$ cat config.mk
export PLATFORM = ihp-sg13g2
export DESIGN_NAME = lr_call_ctrl_flat
export DESIGN_NICKNAME = d
export VERILOG_FILES = /design/src/rtl/lr_call_ctrl_if.sv /design/src/rtl/lr_call_ctrl.sv /design/src/flat_wrapper.sv
export SDC_FILE = /design/constraint.sdc
export NUM_CORES = 1
export LEC_CHECK = 0
export ABC_AREA = 1
export ABC_CLOCK_PERIOD_IN_PS = 1300
export BUFFER_PORTS_ARGS = -buffer_cell sg13g2_buf_1
export CORE_UTILIZATION = 58
export CTS_BUF_LIST = sg13g2_buf_4
export DETAILED_ROUTE_END_ITERATION = 12
export PLACE_DENSITY_LB_ADDON = 0.25
export SETUP_SLACK_MARGIN = 0.4
export SLEW_MARGIN = 20
export SYNTH_ARGS = -nofsm -noshare
export SYNTH_HDL_FRONTEND = slang
export SYNTH_SLANG_ARGS = --single-unit
$ cat constraint.sdc
create_clock -name clk -period 1.3 [get_ports clk]
set_input_delay 0.065 -clock clk [delete_from_list [all_inputs] [get_ports clk]]
set_output_delay 0.065 -clock clk [all_outputs]
set_load 0.05 [all_outputs]
$ cat src/rtl/lr_call_ctrl_if.sv
// Requester-side handshake bundle for lr_call_ctrl: call/return level requests,
// completion pulses, and the return-address valid/ack channel.
interface lr_call_ctrl_if #(
    parameter int SIZE = 32
);
    logic            call_req;
    logic            ret_req;
    logic [SIZE-1:0] pc;
    logic            call_done;
    logic            ret_done;
    logic            ret_valid;
    logic [SIZE-1:0] ret_addr;
    logic            ret_ack;
    logic            ready;

    modport master (
        output call_req,
        output ret_req,
        output pc,
        output ret_ack,
        input  call_done,
        input  ret_done,
        input  ret_valid,
        input  ret_addr,
        input  ready
    );

    modport slave (
        input  call_req,
        input  ret_req,
        input  pc,
        input  ret_ack,
        output call_done,
        output ret_done,
        output ret_valid,
        output ret_addr,
        output ready
    );
endinterface

$ cat src/rtl/lr_call_ctrl.sv
// Call/return sequencer for the link register backed by a circular hardware return stack.
// Optional macro LR_OVERFLOW_TRAP_EN: refuse calls on a full stack and pulse call_trap instead.
module lr_call_ctrl #(
    parameter int              SIZE        = 32,
    parameter int              DEPTH       = 4,
    parameter logic [SIZE-1:0] INITIAL_VAL = {SIZE{1'b0}}
) (
    input  logic                   clk,
    input  logic                   rst,
    lr_call_ctrl_if.slave          ctl,
    input  logic [SIZE-1:0]        lr_value,
    output logic                   lr_ld,
    output logic [SIZE-1:0]        lr_data,
    output logic [$clog2(DEPTH):0] depth,
    output logic                   overflow,
    output logic                   underflow
`ifdef LR_OVERFLOW_TRAP_EN
    ,
    output logic                   call_trap
`endif
);
    localparam int              PW         = $clog2(DEPTH);
    localparam int              DW         = PW + 1;
    localparam logic [PW-1:0]   PTR_ONE    = PW'(32'd1);
    localparam logic [DW-1:0]   DEPTH_ONE  = DW'(32'd1);
    localparam logic [DW-1:0]   DEPTH_FULL = DW'(DEPTH);

    typedef enum logic [2:0] {
        IDLE    = 3'd0,
        PUSH    = 3'd1,
        LOAD    = 3'd2,
        RET_OUT = 3'd3,
        POP     = 3'd4
    } state_t;

    state_t          state_r;
    logic [SIZE-1:0] stack_r [DEPTH];
    logic [PW-1:0]   wp_r;
    logic [DW-1:0]   depth_r;
    logic [SIZE-1:0] pc_r;
    logic            lr_ld_r;
    logic [SIZE-1:0] lr_data_r;
    logic            ret_valid_r;
    logic [SIZE-1:0] ret_addr_r;
    logic            call_done_r;
    logic            ret_done_r;
    logic            ready_r;
    logic            overflow_r;
    logic            underflow_r;
    logic [SIZE-1:0] top_s;
    logic            trap_full_s;
`ifdef LR_OVERFLOW_TRAP_EN
    logic            trap_r;
`endif

    // Most recently pushed entry; only consulted when depth_r is non-zero.
    assign top_s = stack_r[wp_r - PTR_ONE];

`ifdef LR_OVERFLOW_TRAP_EN
    assign trap_full_s = (depth_r == DEPTH_FULL);
`else
    assign trap_full_s = 1'b0;
`endif

    // Return-stack storage: written only while pushing, no reset needed.
    always_ff @(posedge clk) begin
        if (state_r == PUSH) begin
            stack_r[wp_r] <= lr_value;
        end
    end

    // Sequencer FSM; each output register is set on the transition into the state that owns it.
    always_ff @(posedge clk or negedge rst) begin
        if (!rst) begin
            state_r     <= IDLE;
            wp_r        <= {PW{1'b0}};
            depth_r     <= {DW{1'b0}};
            pc_r        <= {SIZE{1'b0}};
            lr_ld_r     <= 1'b0;
            lr_data_r   <= {SIZE{1'b0}};
            ret_valid_r <= 1'b0;
            ret_addr_r  <= {SIZE{1'b0}};
            call_done_r <= 1'b0;
            ret_done_r  <= 1'b0;
            ready_r     <= 1'b1;
            overflow_r  <= 1'b0;
            underflow_r <= 1'b0;
`ifdef LR_OVERFLOW_TRAP_EN
            trap_r      <= 1'b0;
`endif
        end else begin
            lr_ld_r     <= 1'b0;
            lr_data_r   <= {SIZE{1'b0}};
            call_done_r <= 1'b0;
            ret_done_r  <= 1'b0;
`ifdef LR_OVERFLOW_TRAP_EN
            trap_r      <= 1'b0;
`endif
            case (state_r)
                IDLE: begin
                    if (ctl.call_req && trap_full_s) begin
                        // Refused call: stay idle, the requester must drop call_req.
                        overflow_r <= 1'b1;
`ifdef LR_OVERFLOW_TRAP_EN
                        trap_r     <= 1'b1;
`endif
                    end else if (ctl.call_req) begin
                        pc_r    <= ctl.pc;
                        ready_r <= 1'b0;
                        state_r <= PUSH;
                    end else if (ctl.ret_req) begin
                        ret_valid_r <= 1'b1;
                        ret_addr_r  <= lr_value;
                        ready_r     <= 1'b0;
                        state_r     <= RET_OUT;
                    end else begin
                        state_r <= IDLE;
                    end
                end
                PUSH: begin
                    wp_r <= wp_r + PTR_ONE;
                    if (depth_r == DEPTH_FULL) begin
                        overflow_r <= 1'b1;
                    end else begin
                        depth_r <= depth_r + DEPTH_ONE;
                    end
                    lr_ld_r     <= 1'b1;
                    lr_data_r   <= pc_r;
                    call_done_r <= 1'b1;
                    state_r     <= LOAD;
                end
                LOAD: begin
                    ready_r <= 1'b1;
                    state_r <= IDLE;
                end
                RET_OUT: begin
                    if (ctl.ret_ack) begin
                        ret_valid_r <= 1'b0;
                        ret_addr_r  <= {SIZE{1'b0}};
                        lr_ld_r     <= 1'b1;
                        ret_done_r  <= 1'b1;
                        lr_data_r   <= (depth_r != {DW{1'b0}}) ? top_s : INITIAL_VAL;
                        state_r     <= POP;
                    end else begin
                        state_r <= RET_OUT;
                    end
                end
                POP: begin
                    if (depth_r != {DW{1'b0}}) begin
                        wp_r    <= wp_r - PTR_ONE;
                        depth_r <= depth_r - DEPTH_ONE;
                    end else begin
                        underflow_r <= 1'b1;
                    end
                    ready_r <= 1'b1;
                    state_r <= IDLE;
                end
                default: begin
                    ret_valid_r <= 1'b0;
                    ret_addr_r  <= {SIZE{1'b0}};
                    ready_r     <= 1'b1;
                    state_r     <= IDLE;
                end
            endcase
        end
    end

    assign lr_ld         = lr_ld_r;
    assign lr_data       = lr_data_r;
    assign depth         = depth_r;
    assign overflow      = overflow_r;
    assign underflow     = underflow_r;
    assign ctl.call_done = call_done_r;
    assign ctl.ret_done  = ret_done_r;
    assign ctl.ret_valid = ret_valid_r;
    assign ctl.ret_addr  = ret_addr_r;
    assign ctl.ready     = ready_r;
`ifdef LR_OVERFLOW_TRAP_EN
    assign call_trap     = trap_r;
`endif

endmodule

$ cat src/flat_wrapper.sv
// flat-port wrapper written by rule: the top's interface ports become plain ports
module lr_call_ctrl_flat 
#(
    parameter int              SIZE        = 32,
    parameter int              DEPTH       = 4,
    parameter logic [SIZE-1:0] INITIAL_VAL = {SIZE{1'b0}}
)
  (clk, rst, lr_value, lr_ld, lr_data, depth, overflow, underflow, ctl_call_req, ctl_ret_req, ctl_pc, ctl_ret_ack, ctl_call_done, ctl_ret_done, ctl_ret_valid, ctl_ret_addr, ctl_ready);
  lr_call_ctrl_if #(.SIZE(SIZE)) ctl_i ();
  input  logic clk;
  input  logic rst;
  input  logic [SIZE-1:0] lr_value;
  output logic lr_ld;
  output logic [SIZE-1:0] lr_data;
  output logic [$clog2(DEPTH):0] depth;
  output logic overflow;
  output logic underflow;
  input wire logic [$bits(ctl_i.call_req)-1:0] ctl_call_req;
  input wire logic [$bits(ctl_i.ret_req)-1:0] ctl_ret_req;
  input wire logic [$bits(ctl_i.pc)-1:0] ctl_pc;
  input wire logic [$bits(ctl_i.ret_ack)-1:0] ctl_ret_ack;
  output wire logic [$bits(ctl_i.call_done)-1:0] ctl_call_done;
  output wire logic [$bits(ctl_i.ret_done)-1:0] ctl_ret_done;
  output wire logic [$bits(ctl_i.ret_valid)-1:0] ctl_ret_valid;
  output wire logic [$bits(ctl_i.ret_addr)-1:0] ctl_ret_addr;
  output wire logic [$bits(ctl_i.ready)-1:0] ctl_ready;
  assign ctl_i.call_req = ctl_call_req;
  assign ctl_i.ret_req = ctl_ret_req;
  assign ctl_i.pc = ctl_pc;
  assign ctl_i.ret_ack = ctl_ret_ack;
  assign ctl_call_done = ctl_i.call_done;
  assign ctl_ret_done = ctl_i.ret_done;
  assign ctl_ret_valid = ctl_i.ret_valid;
  assign ctl_ret_addr = ctl_i.ret_addr;
  assign ctl_ready = ctl_i.ready;
  lr_call_ctrl #(.SIZE(SIZE), .DEPTH(DEPTH), .INITIAL_VAL(INITIAL_VAL)) u_core (.clk(clk), .rst(rst), .ctl(ctl_i), .lr_value(lr_value), .lr_ld(lr_ld), .lr_data(lr_data), .depth(depth), .overflow(overflow), .underflow(underflow));
endmodule
==> results by group, run 1 <==
Run status
  • Run status: finished clean

Final layout
  • Share of layout cells above drive strength 1: roughly 28%
  • Final net count: approximately 1600
  • Filler Cell Count: 864
  • Antenna diode count: 0
  • Final Core Density: between 80 and 90%
  • Area Growth Syn to Fin: 43.81%

STA
  • Final Skew: about 0.022 ns
  • Period utilisation layout: between 90% and 100%
  • Max-Slew Margin vs Limit: roughly nine tenths
  • FMAX: between 800 and 900 MHz
  • RSZ-0062 raised after global routing: true
  • Final Hold Violating Endpoints: 0
  • Final hold slack: 0.1117 ns
  • Period minus WS final: between 1 and 1.5 ns
  • Final Setup Violations: 0
  • Fin. max-slew vios: 0
  • Max-fanout violation count: 0
  • Worst-Margin Slew: between 0.2 and 0.3 ns

Global route
  • First-pass GRT wire length: about 65000 microns
  • GRT Util Overall: between 10 and 15%
  • Grt ovf: 0
  • Global route hottest layer: Metal2
  • Metal3 Track Usage GR: roughly 17%
  • GR Util Metal4: less than 1%
  • Initial antenna violation count: 0
  • Largest net degree at the start of global routing: 9
  • Number of global-route vias before repair: ~9100
  • GRT Metal2 Usage: between 30 and 40%

Detailed routing
  • Via count: 10107
  • Starting DRT DRC Count: about 990
  • Antenna-violating nets left: 0
  • Wire length per cell: ~33 microns
  • Final wirelength: a little over 50000 microns
  • DR vias/cell: ~6.4
  • # DRC: 0
  • DRT Pass-1 Iters: 5

Placed design
  • # port buffers: about 140
  • HPWL after DPL: 27440 microns
  • GPL Wtd Cong: between 0.5 and 0.6

Floorplan
  • Initial Util: roughly three fifths
  • Core region area: around 31000 sq um
  • Die X: about 210 microns
  • # IOs: between 100 and 150
  • Die area: 45520 sq um
  • Die H: about 210 microns
  • Rows: 46
  • N_taps: 0

Worst setup path
  • CP required: about 1.6 ns
  • Crit. End Element: flip-flop
  • CP max stage cell: dfrbpq_2
  • Critical Path AT: 1.51 ns
  • Worst path max stage delay: between 0.2 and 0.25 ns
  • CP most frequent cell: buf_1
  • Crit-path max FO: 4
  • Buf+Inv Stages, Crit Path: 8
  • Crit path cell chain: inv_4, nor2_2, nand3_1, buf_1, buf_1, buf_1, buf_1, buf_1, buf_1, buf_2, nand2_1
  • Crit path kind: reg2reg
  • CP top delay family: buffers and inverters
  • Startpoint types: flip-flop

Synth
  • Sequential element share of the synthesized area: 63.20%
  • Number of synthesis warnings: 1
  • Synthesized instance count: 1021
  • Post-synth top area cell: dfrbpq_1
  • Synthesized area: about 18000 sq um
  • Top post-synthesis cells by area: dfrbpq_1 (63%), nand2_1 (10%), o21ai_1 (8.1%)
  • Flops & latches, synth: approximately 240
  • Netlist cell types: 24
  • Synth top area share: approximately 63%
  • Syn avg cell area: about 18 sq um

Pwr
  • VDD IR-drop max: ~18000 uV
  • Pwr dens: about 1200 nW/um^2
  • Leak pwr: 566.8 nW

CTS
  • H-tree Lvls: 3
  • Worst-Skew Late Latency: 0.40 ns
  • TritonCTS clock tree: built
  • Root Buffer: buf_4
  • Clock sinks: 238
  • Clk buf depth: 3
  • CTS Buf Count: between 40 and 50
  • Clk pin slew, worst setup/hold paths: ~0.050 ns

Worst hold path
  • Min-Delay Path Class: in2reg

Run
  • Max-Cap Viols: 0
path summary, 6_finish.rpt:
| kind | to | depth (start not counted) | start | slack [ns] |
|---|---|---|---|---|
| setup / recovery | u_core.lr_ld | 11 | u_core.state_r[0] | 0.05 |
| hold / removal | u_core.pc_r[5] | 5 | ctl_call_req | 0.11 |
| setup reg to reg | u_core.lr_ld | 11 | u_core.state_r[0] | 0.05 |
| hold reg to reg | u_core.ctl.ret_addr[8] | 2 | u_core.ctl.ret_addr[8] | 0.29 |
| max in group asynchronous | u_core.depth[1] | 5 | rst | 0.49 |
| min in group asynchronous | u_core.ctl.ret_addr[15] | 3 | rst | 0.36 |
sequential cells by signal, indices dropped and copies added, names as in the netlist, 2 cells and up:
name,cells
u_core.state_r,2
u_core.lr_data,32
u_core.wp_r,2
u_core.ctl.ret_addr,32
u_core.pc_r,32
u_core.stack_r,128
u_core.depth,3
worst reg2reg max path: stages (launching register included):
cell and delay, ns:
dfrbpq_2 0.22, inv_4 0.03, nor2_2 0.09, nand3_1 0.16, buf_1 0.11, buf_1 0.08
buf_1 0.07, buf_1 0.06, buf_1 0.07, buf_1 0.09, buf_2 0.10, nand2_1 0.05
power by group:
group	total (W)	switching, W	internal, W
Clock	0.00331	0.00187	0.00144
Sequential	0.0162	0.00138	0.0148
Combinational	0.0127	0.00731	0.00537
Total	0.0322	0.0106	0.0216
per-stage QoR:
step                      cells  setup TNS (ns)  cell area, sq um  power (W)  setup slack, ns
after floorplan            1148               0             19920    0.02194           0.2976
after global placement     1358               0             20890    0.02373          0.08656
after detailed placement   1358               0             20890    0.02403          0.06711
after CTS                  1534               0             25010    0.02942           0.2005
after global routing       1576        -0.08858             26530    0.03325         -0.02042
final                      1576               0             26530    0.03216          0.05001
area by class of cell:
type	instances	area, sq um	area share, %
multi-input combinational	635	5997	22.60
timing repair buffer	428	6670	25.14
tie	128	929.0	3.501
clock buffer	49	711.2	2.681
inverter	79	448.2	1.689
clock inverter	19	107.1	0.4034
sequential	238	11670	43.99
metal layers:
metal,routed length (microns),share of wire [%],up-vias
Metal2,27000,52,4817
Metal3,19050,37,747
Metal5,16,0.031,-
Metal1,-,-,4537
Metal4,5835,11,6
Yosys cell counts, drive strengths merged:
| cell | n |
|---|---|
| nand2 | 284 |
| dfrbpq | 238 |
| o21ai | 165 |
| inv | 79 |
| buf | 68 |
| a22oi | 64 |
| nor2 | 43 |
| nand3 | 36 |
| a21oi | 33 |
| nor3 | 3 |
| xnor2 | 3 |
| a21o | 1 |
| nand4 | 1 |
| or2 | 1 |
| tiehi | 1 |
| xor2 | 1 |
cell families (layout without fill, tap and decap cells):
| group | Yosys count | after routing | synth area share, % |
|---|---|---|---|
| other | 1 | 128 | 0.03934 |
| AOI/OAI and AO/OA | 263 | 263 | 13.60 |
| buffers and inverters | 147 | 575 | 7.170 |
| xor gates and xnor gates | 4 | 4 | 0.3147 |
| and+or+nand+nor | 368 | 368 | 15.68 |
| DFF | 238 | 238 | 63.20 |
what timing repair did:
action                     4_1_cts  5_1_grt
hold buffers                    65        3
gates resized for setup        235      190
gates cloned                     0        0
setup endpoints to repair      235      291
pin swaps                       27       36
hold endpoints to repair       193        8
setup buffers                   43       39
cell usage in the layout, fill, tap and decap left out, drive strengths merged, types with 3 or more instances in the layout:
cell type and n:
nor3 3, nand3 36, nand2 284, a22oi 64, dlygate4sd3 68, o21ai 165
inv 98, a21oi 33, nor2 43, xnor2 3, buf 409, dfrbpq 238
tiehi 128
No activity file was read; power rests on OpenSTA's default activity.
==> run 2: changes to the inputs <==
CORE_MARGIN = 22   (was not set)
MAX_ROUTING_LAYER = Metal4   (was not set)
==> run 2 against run 1 <==
Effect of this change:
- first-iteration DRC count decreased by 33%
- routed wire length decreased by 8.8%
- final cell count decreased by 0.95%
- register-to-register slack improved by 0.08 ns
- non-clock buffer count is 18 lower
- flip-flop and latch count stayed put
- global-route usage is 3.0 points higher
- critical path type unchanged
- largest cell class unchanged
- largest power group unchanged
==> results by group, run 2 (synthesis gave the netlist of run 1 again) <==
Global route
  • GRT Util Overall: 15.35% (+3.0 points)
  • Initial antenna violation count: 0 (unchanged)
  • Number of global-route vias before repair: 8865 (-2.1%)
  • First-pass GRT wire length: 63440 microns (-2.6%)
  • Largest net degree at the start of global routing: 9 (unchanged)
  • Grt ovf: 0 (unchanged)

Detailed routing
  • DRT Pass-1 Iters: 4 (-1)
  • # DRC: 0 (unchanged)
  • DR vias/cell: 6.106 (-4.8%)
  • Wire length per cell: 30.32 microns (-7.9%)
  • Via count: 9532 (-5.7%)
  • Final wirelength: 47340 microns (-8.8%)
  • Starting DRT DRC Count: 662 (-33%)
  • Antenna-violating nets left: 0 (unchanged)

Floorplan
  • Die area: 49440 sq um (+8.6%)
  • Die X: 222.4 microns (+4.2%)
  • # IOs: 143 (unchanged)
  • N_taps: 0 (unchanged)
  • Die H: 222.4 microns (+4.2%)
  • Rows: 47 (+2.2%)
  • Initial Util: 58.32% (-1.3 points)
  • Core region area: 31640 sq um (+2.2%)

CTS
  • TritonCTS clock tree: built
  • H-tree Lvls: 3 (unchanged)
  • Root Buffer: buf_4
  • Clk buf depth: 3 (unchanged)
  • Clk pin slew, worst setup/hold paths: 0.06 ns (about the same)
  • CTS Buf Count: 49 (+2.1%)
  • Worst-Skew Late Latency: 0.39 ns (about the same)
  • Clock sinks: 238 (unchanged)

Worst setup path
  • Crit. End Element: flip-flop
  • Cells on worst reg2reg path: 8 (-3)
  • CP required: 1.55 ns (about the same)
  • Crit-path max FO: 7 (+3)
  • Worst reg2reg setup slack: 0.13 ns (+0.08 ns)
  • Reg2Reg Capture Point: u_core.stack_r[0][11]
  • Startpoint types: flip-flop
  • Critical Path AT: 1.42 ns (-0.09 ns)
  • Worst r2r src: u_core.state_r[0]
  • Crit path kind: reg2reg

STA
  • Final hold slack: 0.09106 ns (-0.02061 ns)
  • RSZ-0062 raised after global routing: true
  • Final Setup Violations: 0 (unchanged)
  • Final Skew: 0.02273 ns (+0.0007086 ns)
  • Final Hold Violating Endpoints: 0 (unchanged)
  • Worst-Margin Slew: 0.2882 ns (+0.01741 ns)
  • Max-Slew Margin vs Limit: 88.51% (-0.69 points)
  • Fin. max-slew vios: 0 (unchanged)
  • FMAX: 858.3 MHz (+7.3%)
  • Period utilisation layout: 89.63% (-6.5 points)
  • Setup_tns: 0 ns (unchanged)
  • Worst setup margin: 0.1349 ns (+0.08485 ns)
  • Period minus WS final: 1.165 ns (-0.08485 ns)
  • Max-fanout violation count: 0 (unchanged)

Placed design
  • # port buffers: 142 (unchanged)
  • GPL Wtd Cong: 0.6526 (+26%)
  • HPWL after DPL: 27650 microns (+0.78%)
  • Pre-CTS setup slack: 0.04475 ns (-0.02236 ns)
  • Placed Cells: 1354 (-0.29%)

Final layout
  • Commonest non-fill, non-tap cell in the layout: dfrbpq_1
  • Area Growth Syn to Fin: 41.96%
  • Reg with most FFs: u_core.stack_r
  • Post-Layout Cell Count: 1561 (-0.95%)
  • Final Core Density: 82.79% (-2.9 points)
  • Share of layout cells above drive strength 1: 26.91% (-0.89 points)
  • Filler Cell Count: 997 (+15%)
  • Most frequent cells in the layout: dfrbpq_1 (231), nand2_1 (173), o21ai_1 (165)
  • Antenna diode count: 0 (unchanged)
  • Reg area: 11670 sq um (unchanged)
  • Max reg flops: 128 (unchanged)
  • Footprint of the multi-input gates: 5957 sq um (-0.67%)
  • Final net count: 1610 (-1.0%)

Pwr
  • Pwr dens: 1203 nW/um^2 (-0.77%)
  • VDD IR-drop max: 16070 uV (-12%)
  • Leak pwr: 613.7 nW (+8.3%)

Run
  • Max-Cap Viols: 0 (unchanged)

Run status
  • Run status: finished clean

Worst hold path
  • Min-Delay Path Class: in2reg
  • Hold Path End: u_core.pc_r[16]
  • Hold_sp: ctl_call_req
  • Hold depth: 5 (unchanged)
run 2: repair_timing:
item                                    CTS  global route
pin swaps                                36            44
hold buffers                             67             0
hold endpoints to repair                195             0
endpoints found under the setup margin  236           291
setup buffers                            46            23
resized for setup                       255           154
run 2: per-layer routing:
layer	track usage, %	routed length, microns	up-vias
Metal5	-	0	-
Metal4	0.3450	4166	0
Metal3	15.35	17560	525
Metal2	30.36	25610	4493
Metal1	-	-	4514
run 2: critical path: stages, from the launching register on:
cell	delay [ns]
dfrbpq_2	0.23
inv_4	0.03
nor2_2	0.08
nand2_2	0.11
inv_4	0.07
nand2_2	0.14
buf_4	0.13
buf_2	0.11
o21ai_1	0.11
run 2: worst max-delay path by stage:
stage | from | end | slack (ns) | cells past startpoint
6_report | u_core.state_r[0] | u_core.stack_r[0][11] | 0.13 | 8
5_1_grt | u_core.state_r[0] | u_core.stack_r[0][7] | 0.06 | 8
4_1_cts | u_core.state_r[0] | u_core.stack_r[0][9] | 0.22 | 8
3_5_place_dp | u_core.state_r[0] | u_core.ctl.ret_addr[25] | 0.04 | 8
3_3_place_gp | u_core.state_r[0] | u_core.ctl.ret_addr[28] | 0.09 | 8
2_1_floorplan | u_core.ctl.ret_done | u_core.lr_data[0] | 0.30 | 6
run 2: metrics by stage:
step / power [W] / cell area [sq um]
detailed placement: 0.02412 / 20890
global route: 0.03274 / 26190
CTS: 0.02955 / 25190
finish: 0.03151 / 26190
floorplan: 0.02194 / 19920
global placement: 0.02382 / 20890
run 2: cell type report:
| cell class | instances | area share [%] |
|---|---|---|
| sequential | 238 | 44.56 |
| timing repair buffer | 410 | 24.22 |
| multi-input combinational | 635 | 22.74 |
| tie | 128 | 3.547 |
| clock buffer | 49 | 2.715 |
| inverter | 79 | 1.711 |
| clock inverter | 22 | 0.4988 |
run 2: report_power, final:
part	total, W	internal (W)	switching [W]
sequential	0.0161	0.0148	0.00130
combinational	0.0121	0.00516	0.00699
clock	0.00325	0.00145	0.00180
==> run 3: changes to the inputs <==
SETUP_SLACK_MARGIN = not set   (was 0.4)
==> run 3 against run 2 <==
Effect of this change:
- fmax down 5.2%
- largest power group unchanged
- core utilization down 11 points
- global-route usage down 1.6 points
- first-iteration DRC count down 43%
==> results by group, run 3 (synthesis gave the netlist of run 1 again) <==
STA
  • Max-fanout violation count: 0 (unchanged)
  • Max-Slew Margin vs Limit: 87.63% (-0.88 points)
  • Fin. max-slew vios: 0 (unchanged)
  • Final Skew: 0.01804 ns (-0.004695 ns)
  • Period utilisation layout: 94.51% (+4.9 points)
  • Worst setup margin: 0.07138 ns (-0.06348 ns)
  • Final Setup Violations: 0 (unchanged)
  • Final hold slack: 0.2263 ns (+0.1352 ns)
  • Setup_tns: 0 ns (unchanged)
  • Worst-Margin Slew: 0.3102 ns (+0.02202 ns)
  • Period minus WS final: 1.229 ns (+0.06348 ns)
  • Final Hold Violating Endpoints: 0 (unchanged)
  • FMAX: 813.9 MHz (-5.2%)

Run status
  • Run status: finished clean

Worst setup path
  • Crit path kind: reg2reg
  • Critical Path AT: 1.46 ns (+0.04 ns)
  • CP required: 1.53 ns (-0.02 ns)
  • Startpoint types: flip-flop
  • Crit-path max FO: 8 (+1)
  • Crit. End Element: flip-flop

Detailed routing
  • Routed Metal4 length: 1101 microns (-74%)
  • Antenna-violating nets left: 0 (unchanged)
  • Metal3 wire length: 15330 microns (-13%)
  • DRT Pass-1 Iters: 4 (unchanged)
  • WL Metal2: 20390 microns (-20%)
  • Final wirelength: 36820 microns (-22%)
  • DR vias/cell: 5.523 (-9.6%)
  • # DRC: 0 (unchanged)
  • Wire length per cell: 24.37 microns (-20%)
  • Via count: 8345 (-12%)
  • Starting DRT DRC Count: 380 (-43%)

Floorplan
  • # IOs: 143 (unchanged)
  • N_taps: 0 (unchanged)
  • Core region area: 31640 sq um (unchanged)
  • Die H: 222.4 microns (unchanged)
  • Initial Util: 58.32% (unchanged)
  • Die area: 49440 sq um (unchanged)
  • Rows: 47 (unchanged)
  • Die X: 222.4 microns (unchanged)

Final layout
  • Share of layout cells above drive strength 1: 9.662% (-17 points)
  • Final net count: 1551 (-3.7%)
  • Filler Cell Count: 1421 (+43%)
  • Post-Layout Cell Count: 1511 (-3.2%)
  • Max reg flops: 128 (unchanged)
  • Final Core Density: 72.16% (-11 points)
  • Antenna diode count: 0 (unchanged)
  • Area Growth Syn to Fin: 23.73%
  • Commonest non-fill, non-tap cell in the layout: nand2_1
  • Reg with most FFs: u_core.stack_r
  • Most frequent cells in the layout: nand2_1 (253), buf_1 (239), dfrbpq_1 (238)

Global route
  • Grt ovf: 0 (unchanged)
  • First-pass GRT wire length: 57300 microns (-9.7%)
  • Number of global-route vias before repair: 8638 (-2.6%)
  • GRT Util Overall: 13.77% (-1.6 points)
  • Initial antenna violation count: 0 (unchanged)
  • Largest net degree at the start of global routing: 9 (unchanged)

Pwr
  • VDD IR-drop max: 13870 uV (-14%)
  • Leak pwr: 692.0 nW (+13%)
  • Pwr dens: 1197 nW/um^2 (-0.49%)

Placed design
  • Pre-CTS setup slack: 0.04589 ns (+0.001139 ns)
  • GPL Wtd Cong: 0.6684 (+2.4%)
  • HPWL after DPL: 27720 microns (+0.22%)
  • # port buffers: 142 (unchanged)
  • Placed Cells: 1359 (+0.37%)

CTS
  • TritonCTS clock tree: built
  • Clk buf depth: 3 (unchanged)
  • Clock sinks: 238 (unchanged)
  • H-tree Lvls: 3 (unchanged)
  • Clk pin slew, worst setup/hold paths: 0.05 ns (about the same)
  • Worst-Skew Late Latency: 0.39 ns (about the same)
  • CTS Buf Count: 50 (+2.0%)
  • Root Buffer: buf_4

Worst hold path
  • Min-Delay Path Class: in2reg

Run
  • Max-Cap Viols: 0 (unchanged)
## run 3: final cells by class
cell class                      instances  area [sq um]  area share (%)
Tie cell                              128         929.0           4.069
Sequential cell                       238         11660           51.07
Clock inverter                         24         148.8          0.6517
Inverter                               79         440.9           1.931
Timing Repair Buffer                  350          3355           14.70
Clock buffer                           57         827.4           3.624
Multi-Input combinational cell        635          5469           23.95
## run 3: repair_timing
item / CTS / global route
hold buffers: 69 / 1
gates resized for setup: 0 / 8
endpoints found under the setup margin: 0 / 23
setup buffers: 0 / 1
endpoints found under the hold margin: 197 / 3
## run 3: metal layers
| metal | global-route usage, % | share of wire [%] |
|---|---|---|
| Metal4 | 0.3268 | 3.0 |
| Metal2 | 26.20 | 55 |
| Metal5 | - | 0 |
| Metal3 | 14.56 | 42 |
## run 3: worst paths after layout
check	startpoint	end	slack, ns	cells past startpoint
worst max register to register	u_core.state_r[0]	u_core.lr_data[24]	0.07	8
worst max-delay path	u_core.state_r[0]	u_core.lr_data[24]	0.07	8
min in group asynchronous	rst	u_core.ctl.ret_addr[28]	0.38	2
max in group asynchronous	rst	u_core.pc_r[23]	0.47	4
worst min-delay path	ctl_pc[25]	u_core.pc_r[25]	0.23	4
worst min register to register	u_core.ctl.ret_valid	u_core.ctl.ret_valid	0.29	2
## run 3: power breakdown
| group | internal (W) | total, W | switching, W |
|---|---|---|---|
| clock network | 0.00168 | 0.00346 | 0.00178 |
| logic | 0.00243 | 0.00798 | 0.00555 |
| registers | 0.0148 | 0.0159 | 0.00109 |
## run 3: through the flow
step                power, W  instance area [sq um]
floorplan            0.02145                  19370
global placement     0.02352                  20680
detailed placement   0.02380                  20680
CTS                  0.02735                  22790
global route         0.02872                  22830
finish               0.02732                  22830
## run 3: critical path: stages (launching register included)
cell,delay (ns)
dfrbpq_1,0.26
inv_4,0.04
nor2_2,0.09
nand3_1,0.17
nor2_2,0.12
buf_8,0.12
buf_2,0.15
nand2_2,0.08
o21ai_1,0.05
